File: src/rtl/inst_seq.sv
// inst_seq: multi-cycle fetch/execute/memory/writeback sequencer for the hxd32 core.
// Define INST_SEQ_CNT_EN to build the retired-instruction counter; otherwise inst_cnt_o reads 0.
module inst_seq #(
    parameter int XLEN        = 32,
    parameter int BUS_TIMEOUT = 255
) (
    input  logic            clk_i,
    input  logic            rst_i,
    input  logic            run_i,
    output logic            iram_rd_req_o,
    input  logic            iram_rd_ack_i,
    input  logic [XLEN-1:0] inst_data_i,
    output logic [XLEN-1:0] inst_data_o,
    input  logic            dec_rd_wr_en_i,
    input  logic [1:0]      dec_rd_wr_sel_i,
    input  logic            dec_dram_wr_en_i,
    output logic            dram_req_o,
    input  logic            dram_ack_i,
    output logic            pc_wr_en_o,
    output logic            rd_wr_en_o,
    output logic            dram_wr_en_o,
    output logic            busy_o,
    output logic            err_o,
    output logic [31:0]     inst_cnt_o
);

    typedef enum logic [2:0] {
        IDLE  = 3'd0,
        FETCH = 3'd1,
        EXEC  = 3'd2,
        MEM   = 3'd3,
        WB    = 3'd4,
        ERR   = 3'd5
    } state_t;

    // Last wait count at which an ack is still accepted; one more miss traps.
    localparam logic [15:0] WAIT_LAST = 16'(BUS_TIMEOUT - 1);

    state_t            state_r;
    state_t            state_s;
    logic [15:0]       wait_cnt_r;
    logic              wait_inc_s;
    logic [XLEN-1:0]   inst_r;
    logic              mem_op_s;

    assign mem_op_s    = dec_dram_wr_en_i | (dec_rd_wr_sel_i == 2'b01);
    assign inst_data_o = inst_r;

    // State register.
    always_ff @(posedge clk_i or posedge rst_i) begin
        if (rst_i) begin
            state_r <= IDLE;
        end else begin
            state_r <= state_s;
        end
    end

    // Next-state decode and bus wait bookkeeping.
    always_comb begin
        state_s    = state_r;
        wait_inc_s = 1'b0;
        case (state_r)
            IDLE: begin
                if (run_i) begin
                    state_s = FETCH;
                end else begin
                    state_s = IDLE;
                end
            end
            FETCH: begin
                if (iram_rd_ack_i) begin
                    state_s = EXEC;
                end else if (wait_cnt_r >= WAIT_LAST) begin
                    state_s = ERR;
                end else begin
                    wait_inc_s = 1'b1;
                end
            end
            EXEC: begin
                if (mem_op_s) begin
                    state_s = MEM;
                end else begin
                    state_s = WB;
                end
            end
            MEM: begin
                if (dram_ack_i) begin
                    state_s = WB;
                end else if (wait_cnt_r >= WAIT_LAST) begin
                    state_s = ERR;
                end else begin
                    wait_inc_s = 1'b1;
                end
            end
            WB: begin
                if (run_i) begin
                    state_s = FETCH;
                end else begin
                    state_s = IDLE;
                end
            end
            ERR:     state_s = ERR;
            default: state_s = ERR;
        endcase
    end

    // Strobes are pure decodes of the registered state.
    always_comb begin
        iram_rd_req_o = 1'b0;
        dram_req_o    = 1'b0;
        dram_wr_en_o  = 1'b0;
        pc_wr_en_o    = 1'b0;
        rd_wr_en_o    = 1'b0;
        busy_o        = 1'b0;
        err_o         = 1'b0;
        case (state_r)
            IDLE: busy_o = 1'b0;
            FETCH: begin
                busy_o        = 1'b1;
                iram_rd_req_o = 1'b1;
            end
            EXEC: busy_o = 1'b1;
            MEM: begin
                busy_o       = 1'b1;
                dram_req_o   = 1'b1;
                dram_wr_en_o = dec_dram_wr_en_i;
            end
            WB: begin
                busy_o     = 1'b1;
                pc_wr_en_o = 1'b1;
                rd_wr_en_o = dec_rd_wr_en_i;
            end
            ERR:     err_o = 1'b1;
            default: err_o = 1'b1;
        endcase
    end

    // Wait counter: runs only while a request is outstanding, zero otherwise.
    always_ff @(posedge clk_i or posedge rst_i) begin
        if (rst_i) begin
            wait_cnt_r <= 16'd0;
        end else if (wait_inc_s) begin
            wait_cnt_r <= wait_cnt_r + 16'd1;
        end else begin
            wait_cnt_r <= 16'd0;
        end
    end

    // Instruction register, loaded only by an acknowledged fetch.
    always_ff @(posedge clk_i or posedge rst_i) begin
        if (rst_i) begin
            inst_r <= {XLEN{1'b0}};
        end else if ((state_r == FETCH) && iram_rd_ack_i) begin
            inst_r <= inst_data_i;
        end else begin
            inst_r <= inst_r;
        end
    end

`ifdef INST_SEQ_CNT_EN
    logic [31:0] inst_cnt_r;

    // Retired-instruction counter, wraps naturally.
    always_ff @(posedge clk_i or posedge rst_i) begin
        if (rst_i) begin
            inst_cnt_r <= 32'd0;
        end else if (state_r == WB) begin
            inst_cnt_r <= inst_cnt_r + 32'd1;
        end else begin
            inst_cnt_r <= inst_cnt_r;
        end
    end

    assign inst_cnt_o = inst_cnt_r;
`else
    assign inst_cnt_o = 32'd0;
`endif

endmodule

File: config.mk
export PLATFORM = ihp-sg13g2
export DESIGN_NAME = inst_seq
export DESIGN_NICKNAME = d
export VERILOG_FILES = /design/src/rtl/inst_seq.sv
export SDC_FILE = /design/constraint.sdc
export NUM_CORES = 1
export LEC_CHECK = 0
export BUFFER_PORTS_ARGS = -buffer_cell sg13g2_buf_4
export CAP_MARGIN = 0
export CORE_ASPECT_RATIO = 0.6
export CORE_MARGIN = 20
export CORE_UTILIZATION = 46
export DETAILED_ROUTE_END_ITERATION = 8
export GPL_TIMING_DRIVEN = 1
export PLACE_DENSITY = 0.91
export SYNTH_ARGS = -nofsm -noshare
export SYNTH_HDL_FRONTEND = slang
export SYNTH_SLANG_ARGS = --single-unit
File: constraint.sdc
create_clock -name clk_i -period 1.43 [get_ports clk_i]
set_input_delay 0.143 -clock clk_i [delete_from_list [all_inputs] [get_ports clk_i]]
set_output_delay 0.143 -clock clk_i [all_outputs]
set_load 0.01 [all_outputs]
==> flow_summary.ini, run 1 <==
[setup_path]
cpMostUsedCell = and2_1
path_delay_family = simple AND/OR/NAND/NOR gates
cpPeakStageDelay_ns = 0.22
start_kind = register
r2r_slack_ns = 0.28
r2r_cells = 5
path_max_fanout = 5
path_class = reg2out
worstPathCellList = nor2_1 > and2_1 > and2_1 > buf_4
cp_slowest_cell = dfrbpq_1
reg2reg_from = state_r[0]
cp.arrival_ns = 1.01
crit_buf_inv = 1
end_kind = output pin
worstPathRequired_ns = 1.29
r2r_end = inst_data_o[15]

[cts]
clk_latency_ns = 0.23
clock_sinks = 43
numCtsBuffers = 9
path_clk_slew_ns = 0.04
htree_num_levels = 3
cts_tree = built
hold_buffers = 0
cts.repair_timing.setup_buffer_count = 0
cts_buffer_depth = 2
clockRootBuffer = buf_4
cts_resized = 0

[placement]
portBuffers = 79
placed_cells = 267
dp_hpwl_um = 6980
routabilityCongestion = 0.588

[sta]
slew_headroom_pct = 88.6
period_share_pct = 80.9
setup_tns_ns = 0
drv_fanout = 0
drv_slew = 0
rsz0062_at_grt = no
setup_viol = 0
fin_skew_ns = 0.00334
holdWs_ns = 0.103
finalHoldViolCount = 0
min_period_ns = 1.16
max_freq_mhz = 864
worst_slew_pin_slew_ns = 0.286

[cells_and_area]
area_growth_pct = 37.0
fin_cells = 281
final_cell_mix = buf_4, dfrbpq_1, mux2_1
drive_above_1_share_pct = 33.1
num-nets-final = 319
layout_commonest_cell = buf_4
num_antenna_cells = 0

[routing]
drt_iter0_drc = 73
vias_per_cell = 4.93
drc = 0
wl_per_cell_um = 28.5
wirelength_um = 8020
postRouteAntennaNets = 0
vias = 1384
dr.pass1.iters = 4

[power]
p_per_area_nw_per_um2 = 934
finalPower_w = 0.00463
ir_worst_vdd_mv = 8.44
leakage_nw = 187

[global_route]
antenna_found_initial = 0
grt_util_metal4_pct = 0
grt_max_degree = 9
grt_pass1_wl_um = 12100
track_usage_pct = 6.72
use_metal3_pct = 12.3
grt-ovfl-total = 0
grtUsagemetal2_pct = 14.8
top_usage_layer = Metal2
grt_pass1_vias = 1632

[synth]
yosys.cell_types.count = 24
seq_area_frac_synth_pct = 58.2
yosys_register_bits = 43
ys_warn_count = 1
synth_area_um2 = 3620
syn_area_per_cell_um2 = 20.3
synth_cells = 178

[worst_hold_path]
hold_path_class = in2reg
hold_depth = 2
holdPathEnd = inst_data_o[31]
min_from = inst_data_i[31]

[floorplanning]
ios = 112
die_area_um2 = 16800
die_w_um = 155
fp.coreArea_um2 = 7340
num_tap_cells = 0
fp.dieH_um = 109
floorplan.initialDensity_pct = 49.3
rows = 17

[job]
cap_violations = 0

[run_status]
status = finished, final reports clean
[per-stage QoR]
step / utilization, % / worst slack, ns / cell area [µm²]
3_5_place_dp: 65.4 / 0.280 / 4800
4_1_cts: 67.6 / 0.265 / 4960
6_report: 67.6 / 0.273 / 4960
5_1_grt: 67.6 / 0.170 / 4960
3_3_place_gp: 65.4 / 0.321 / 4800
2_1_floorplan: - / 0.329 / 3850
[where the power goes]
group,switching [W],internal (W)
registers,0.000220,0.00233
clock network,0.000261,0.000241
logic,0.000588,0.000991
total,0.00107,0.00356
[cell usage after synthesis]
library cell,count,area (µm²)
or2_2,1,10.9
inv_1,7,38.1
nor2_1,7,50.8
nand2b_1,2,18.1
nor2b_2,1,12.7
nand4_1,4,43.5
nand3_1,3,27.2
a21oi_1,5,45.4
a21o_1,1,12.7
xor2_1,1,14.5
mux2_1,33,599
or3_1,1,12.7
dfrbpq_1,43,2110
nand2_1,5,36.3
buf_4,1,14.5
and2_1,5,45.4
buf_8,3,70.8
buf_1,32,232
xnor2_1,3,43.5
o21ai_1,5,45.4
tielo,1,7.26
nor3_1,4,36.3
nand3b_1,2,25.4
nor2b_1,8,72.6
[cell families (layout without fill, tap and decap cells)]
kind of cell / count (synthesis) / in the layout / synth area share (%)
AO/OA/AOI/OAI: 11 / 11 / 2.86
XOR/XNOR: 4 / 4 / 1.60
other: 1 / 32 / 0.200
multiplexers: 33 / 33 / 16.5
AND/OR/NAND/NOR: 43 / 43 / 10.8
buffers and inverters: 43 / 115 / 9.82
flip-flops: 43 / 43 / 58.2
[per-layer routing]
layer   wire [µm]  vias to the layer above
Metal5          0                        -
Metal4         21                        0
Metal3       4140                        7
Metal2       3860                      608
Metal1          -                      769
[area by class of cell]
type,count,area (µm²)
Fill cell,351,2380
Inverter,7,38.1
Sequential cell,43,2110
Timing Repair Buffer,94,1280
Tie cell,32,232
Clock inverter,5,27.2
Multi-Input combinational cell,91,1150
Clock buffer,9,131
[sequential cells by signal, indices dropped and copies added, names as in the netlist]
| register | count |
|---|---|
| wait_cnt_r | 8 |
| inst_data_o | 32 |
| state_r | 3 |
[how the worst max path moves through the flow]
stage	slack [ns]	cells after the start	from	end
detailed placement	0.28	5	state_r[0]	inst_data_o[15]
floorplan	0.33	1	rst_i	inst_data_o[0]
CTS	0.27	4	state_r[1]	rd_wr_en_o
global route	0.17	4	state_r[1]	rd_wr_en_o
finish	0.27	4	state_r[1]	rd_wr_en_o
global placement	0.32	5	state_r[0]	inst_data_o[29]
Power figures use the tool's default switching activity.
==> inputs of run 2 (changes only) <==
--- a/config.mk
+++ b/config.mk
@@ -9,10 +9,10 @@
 export CAP_MARGIN = 0
 export CORE_ASPECT_RATIO = 0.6
 export CORE_MARGIN = 20
-export CORE_UTILIZATION = 46
+export CORE_UTILIZATION = 42
 export DETAILED_ROUTE_END_ITERATION = 8
 export GPL_TIMING_DRIVEN = 1
-export PLACE_DENSITY = 0.91
+export PLACE_DENSITY = 0.88
 export SYNTH_ARGS = -nofsm -noshare
 export SYNTH_HDL_FRONTEND = slang
 export SYNTH_SLANG_ARGS = --single-unit
==> constraint.sdc (replaced) <==
create_clock -name clk_i -period 1 [get_ports clk_i]
set_input_delay 0.1 -clock clk_i [delete_from_list [all_inputs] [get_ports clk_i]]
set_output_delay 0.1 -clock clk_i [all_outputs]
set_load 0.01 [all_outputs]
==> flow_summary.ini, run 2 (synthesis results as in run 1) <==
[placement]
portBuffers = 79
dp_hpwl_um = 6730
routabilityCongestion = 0.577
placed_cells = 272

[routing]
postRouteAntennaNets = 0
dr.pass1.iters = 4
wl_per_cell_um = 27.5
wirelength_um = 8110
vias_per_cell = 4.90
wl_metal4_um = 36
drc = 0
drt_iter0_drc = 42
drt-metal2-wl_um = 3910
wl_metal3_um = 4170
vias = 1445

[floorplanning]
rows = 18
fp.coreArea_um2 = 8130
die_area_um2 = 17900
ios = 112
die_w_um = 160
floorplan.initialDensity_pct = 44.5
fp.dieH_um = 112
num_tap_cells = 0

[setup_path]
crit_end = dram_wr_en_o
path_max_fanout = 2
r2r_slack_ns = 0.04
critPathLaunch = state_r[0]
r2r_cells = 6
start_kind = register
worstPathRequired_ns = 0.90
end_kind = output pin
path_class = reg2out
cp.arrival_ns = 0.92
r2r_end = wait_cnt_r[3]
reg2reg_from = state_r[0]

[sta]
min_period_ns = 1.02
setup_viol = 1
finalHoldViolCount = 0
period_share_pct = 102
slew_headroom_pct = 91.3
rsz0062_at_grt = yes
max_freq_mhz = 983
worst_slew_pin_slew_ns = 0.217
holdWs_ns = 0.0610
fin_skew_ns = 0.00366
drv_slew = 0
drv_fanout = 0
fin_ws_ns = -0.0174

[job]
cap_violations = 0

[cells_and_area]
area_growth_pct = 41.6
layout_commonest_cell = buf_4
nFillCells = 396
final_cell_mix = buf_4, dfrbpq_1, mux2_1
num-nets-final = 333
drive_above_1_share_pct = 35.6
fin_cells = 295
final_util_pct = 63.1
num_antenna_cells = 0
largest_reg_flops = 32

[cts]
clk_latency_ns = 0.22
cts_tree = built
path_clk_slew_ns = 0.04
htree_num_levels = 3
clockRootBuffer = buf_4
cts_buffer_depth = 2
hold_buffers = 0
clock_sinks = 43
numCtsBuffers = 9

[worst_hold_path]
hold_path_class = in2reg
hold_depth = 2

[global_route]
track_usage_pct = 6.17
antenna_found_initial = 0
grt-ovfl-total = 0
grt_pass1_wl_um = 11800
grt_pass1_vias = 1583
grt_max_degree = 9

[power]
p_per_area_nw_per_um2 = 1330
ir_worst_vdd_mv = 13.0
leakage_nw = 232

[run_status]
status = complete, but fails checks
violations = setup timing
## run 2: worst min path at each step
stage / from / end / slack (ns)
after floorplan: inst_data_i[17] / inst_data_o[17] / 0.23
after global placement: inst_data_i[25] / inst_data_o[25] / 0.29
after detailed placement: inst_data_i[13] / inst_data_o[13] / 0.30
after CTS: inst_data_i[14] / inst_data_o[14] / 0.05
after global routing: inst_data_i[2] / inst_data_o[2] / 0.04
final: inst_data_i[14] / inst_data_o[14] / 0.06
## run 2: cell type report
class | count | area [µm²] | area share, %
tie cells | 32 | 232 | 4.53
flip-flops and latches | 43 | 2110 | 41.1
multi-input cells | 91 | 1160 | 22.6
clock buffers | 9 | 131 | 2.55
inverters | 7 | 41.7 | 0.814
repair buffers | 108 | 1430 | 27.8
clock inverters | 5 | 27.2 | 0.531
## run 2: worst max-delay path, cell delays in order, from the launching register on
cell,delay [ns]
dfrbpq_2,0.19
nor2b_2,0.11
buf_2,0.10
nand2_2,0.07
inv_2,0.05
and2_1,0.09
buf_4,0.09
## run 2: per-stage QoR
step / TNS (ns) / area, µm² / power [W] / worst slack [ns]
after floorplan: 0 / 3850 / 0.00473 / 0.108
after detailed placement: 0 / 4850 / 0.00597 / 0.0114
after global routing: -0.463 / 5130 / 0.00715 / -0.0751
after global placement: 0 / 4850 / 0.00593 / 0.0593
final: -0.0174 / 5130 / 0.00683 / -0.0174
after CTS: -0.0355 / 5070 / 0.00678 / -0.0278
## run 2: what timing repair did
item                       4_1_cts  5_1_grt
setup buffers                    6        3
gates resized for setup          6        5
pin swaps                        2        2
setup endpoints to repair        6       38
## run 2: metal layers
metal | part of all wire (%) | global-route usage (%)
Metal3 | 51 | 11.7
Metal4 | 0.44 | 0
Metal5 | 0 | 0
Metal2 | 48 | 13.1
## run 2: report_power, final
group | switching (W) | internal, W
logic | 0.000949 | 0.00157
clock network | 0.000374 | 0.000345
registers | 0.000256 | 0.00334
total | 0.00158 | 0.00525
==> inputs of run 3 (changes only) <==
--- a/config.mk
+++ b/config.mk
@@ -7,12 +7,15 @@
 export LEC_CHECK = 0
 export BUFFER_PORTS_ARGS = -buffer_cell sg13g2_buf_4
 export CAP_MARGIN = 0
+export CELL_PAD_IN_SITES_DETAIL_PLACEMENT = 0
+export CELL_PAD_IN_SITES_GLOBAL_PLACEMENT = 1
 export CORE_ASPECT_RATIO = 0.6
 export CORE_MARGIN = 20
-export CORE_UTILIZATION = 42
+export CORE_UTILIZATION = 32
 export DETAILED_ROUTE_END_ITERATION = 8
+export GPL_ROUTABILITY_DRIVEN = 1
 export GPL_TIMING_DRIVEN = 1
-export PLACE_DENSITY = 0.88
+export PLACE_DENSITY = 0.87
 export SYNTH_ARGS = -nofsm -noshare
 export SYNTH_HDL_FRONTEND = slang
 export SYNTH_SLANG_ARGS = --single-unit
==> flow_summary.ini, run 3 (synthesis results as in run 1) <==
[floorplanning]
floorplan.initialDensity_pct = 33.4
num_tap_cells = 0
die_w_um = 177
ios = 112
fp.dieH_um = 122
rows = 21
fp.coreArea_um2 = 10900
die_area_um2 = 21700

[cells_and_area]
final_cell_mix = buf_4, dfrbpq_1, mux2_1
num_antenna_cells = 0
final_util_pct = 47.8
nFillCells = 616
layout_commonest_cell = buf_4
largest_reg_flops = 32
area_growth_pct = 43.3
num-nets-final = 336
fin_cells = 298
drive_above_1_share_pct = 36.2

[setup_path]
cp_slowest_cell = dfrbpq_1
r2r_cells = 5
path_class = reg2out
start_kind = register
cpMostUsedCell = and2_1
worstPathCellList = buf_2 > nor2_2 > and2_1 > and2_1 > buf_4
cpPeakStageDelay_ns = 0.18
path_max_fanout = 3
r2r_slack_ns = 0.06
worstPathRequired_ns = 0.90
end_kind = output pin
cp.arrival_ns = 0.87

[job]
cap_violations = 0

[sta]
max_freq_mhz = 1040
rsz0062_at_grt = yes
finalHoldViolCount = 0
drv_slew = 0
fin_skew_ns = 0.00661
min_period_ns = 0.966
fin_ws_ns = 0.0339
drv_fanout = 0
slew_headroom_pct = 89.7
worst_slew_pin_slew_ns = 0.259
setup_viol = 0
period_share_pct = 96.6

[routing]
wl_per_cell_um = 27.1
dr.pass1.iters = 4
wirelength_um = 8090
vias = 1442
drt_iter0_drc = 42
drc = 0
postRouteAntennaNets = 0
vias_per_cell = 4.84

[cts]
clock_sinks = 43
numCtsBuffers = 9
cts_buffer_depth = 2
hold_buffers = 0
clockRootBuffer = buf_4
cts_tree = built
htree_num_levels = 3
clk_latency_ns = 0.23
path_clk_slew_ns = 0.05

[global_route]
track_usage_pct = 5.16
grt-ovfl-total = 0
grt_pass1_wl_um = 12200
antenna_found_initial = 0
grt_max_degree = 9
grt_pass1_vias = 1653

[power]
pwr-share-comb_pct = 36.7
clkPwrFrac_pct = 10.7
p_seq_share_pct = 52.6
ir_worst_vdd_mv = 18.2
switching_share_pct = 22.8
p_switching_w = 0.00156
leakage_nw = 395
p_int_w = 0.00529
p_per_area_nw_per_um2 = 1320

[run_status]
status = finished, final reports clean

[placement]
routabilityCongestion = 0.553
portBuffers = 79
dp_hpwl_um = 6820
placed_cells = 275
pre_cts_ws_ns = 0.0696

[worst_hold_path]
hold_depth = 2
hold_path_class = in2reg
-- run 3: cell count changes in the layout (fill, tap and decap cells not counted) --
cell / previous run / this run
buf_2: 6 / 9
buf_1: 20 / 19
buf_16: 0 / 1
dfrbpq_1: 42 / 43
dfrbpq_2: 1 / 0
-- run 3: layout make-up --
| class | count | area (µm²) | share of cell area, % |
|---|---|---|---|
| Sequential cell | 43 | 2110 | 40.6 |
| Timing Repair Buffer | 111 | 1490 | 28.7 |
| Multi-Input combinational cell | 91 | 1160 | 22.4 |
| Tie cell | 32 | 232 | 4.47 |
| Clock buffer | 9 | 131 | 2.52 |
| Inverter | 7 | 41.7 | 0.804 |
| Clock inverter | 5 | 27.2 | 0.524 |
-- run 3: power groups by stage --
stage               clock, W  combinational, W  sequential (W)
global route        0.000823           0.00273         0.00366
detailed placement         0           0.00242         0.00363
global placement           0           0.00240         0.00362
CTS                 0.000753           0.00246         0.00362
finish              0.000731           0.00252         0.00361
floorplan                  0           0.00102         0.00371
-- run 3: path summary, 6_finish.rpt --
kind,from,end
worst max-delay path,state_r[0],rd_wr_en_o
worst min-delay path,inst_data_i[4],inst_data_o[4]
worst max register to register,state_r[0],inst_data_o[30]
worst min register to register,inst_data_o[7],inst_data_o[7]
max in group asynchronous,rst_i,state_r[0]
min in group asynchronous,rst_i,inst_data_o[24]
-- run 3: repair_timing --
| item | in CTS | in global routing |
|---|---|---|
| setup buffers | 4 | 7 |
| gates resized for setup | 2 | 9 |
| endpoints found under the setup margin | 5 | 39 |
| pin swaps | 1 | 6 |
-- run 3: worst max-delay path: cells and delay by family (launching register included) --
| kind | cells | cell delay (ns) |
|---|---|---|
| buf+inv | 2 | 0.18 |
| simple gates | 3 | 0.28 |
| flops | 1 | 0.18 |
-- run 3: per-layer routing --
metal,part of all wire (%),vias to the layer above,global-route usage (%),wire length [µm]
Metal1,-,807,-,-
Metal2,49,625,11.3,3990
Metal3,50,10,9.46,4060
Metal4,0.47,0,0,38
Metal5,0,-,0,0
-- run 3: per-stage QoR --
step,TNS (ns),power [W],hold slack (ns),area [µm²]
detailed placement,0,0.00605,0.295,4920
CTS,0,0.00683,0.0425,5090
global route,-0.212,0.00722,0.0296,5190
global placement,0,0.00602,0.295,4920
floorplan,0,0.00473,0.229,3850
finish,0,0.00685,0.0504,5190
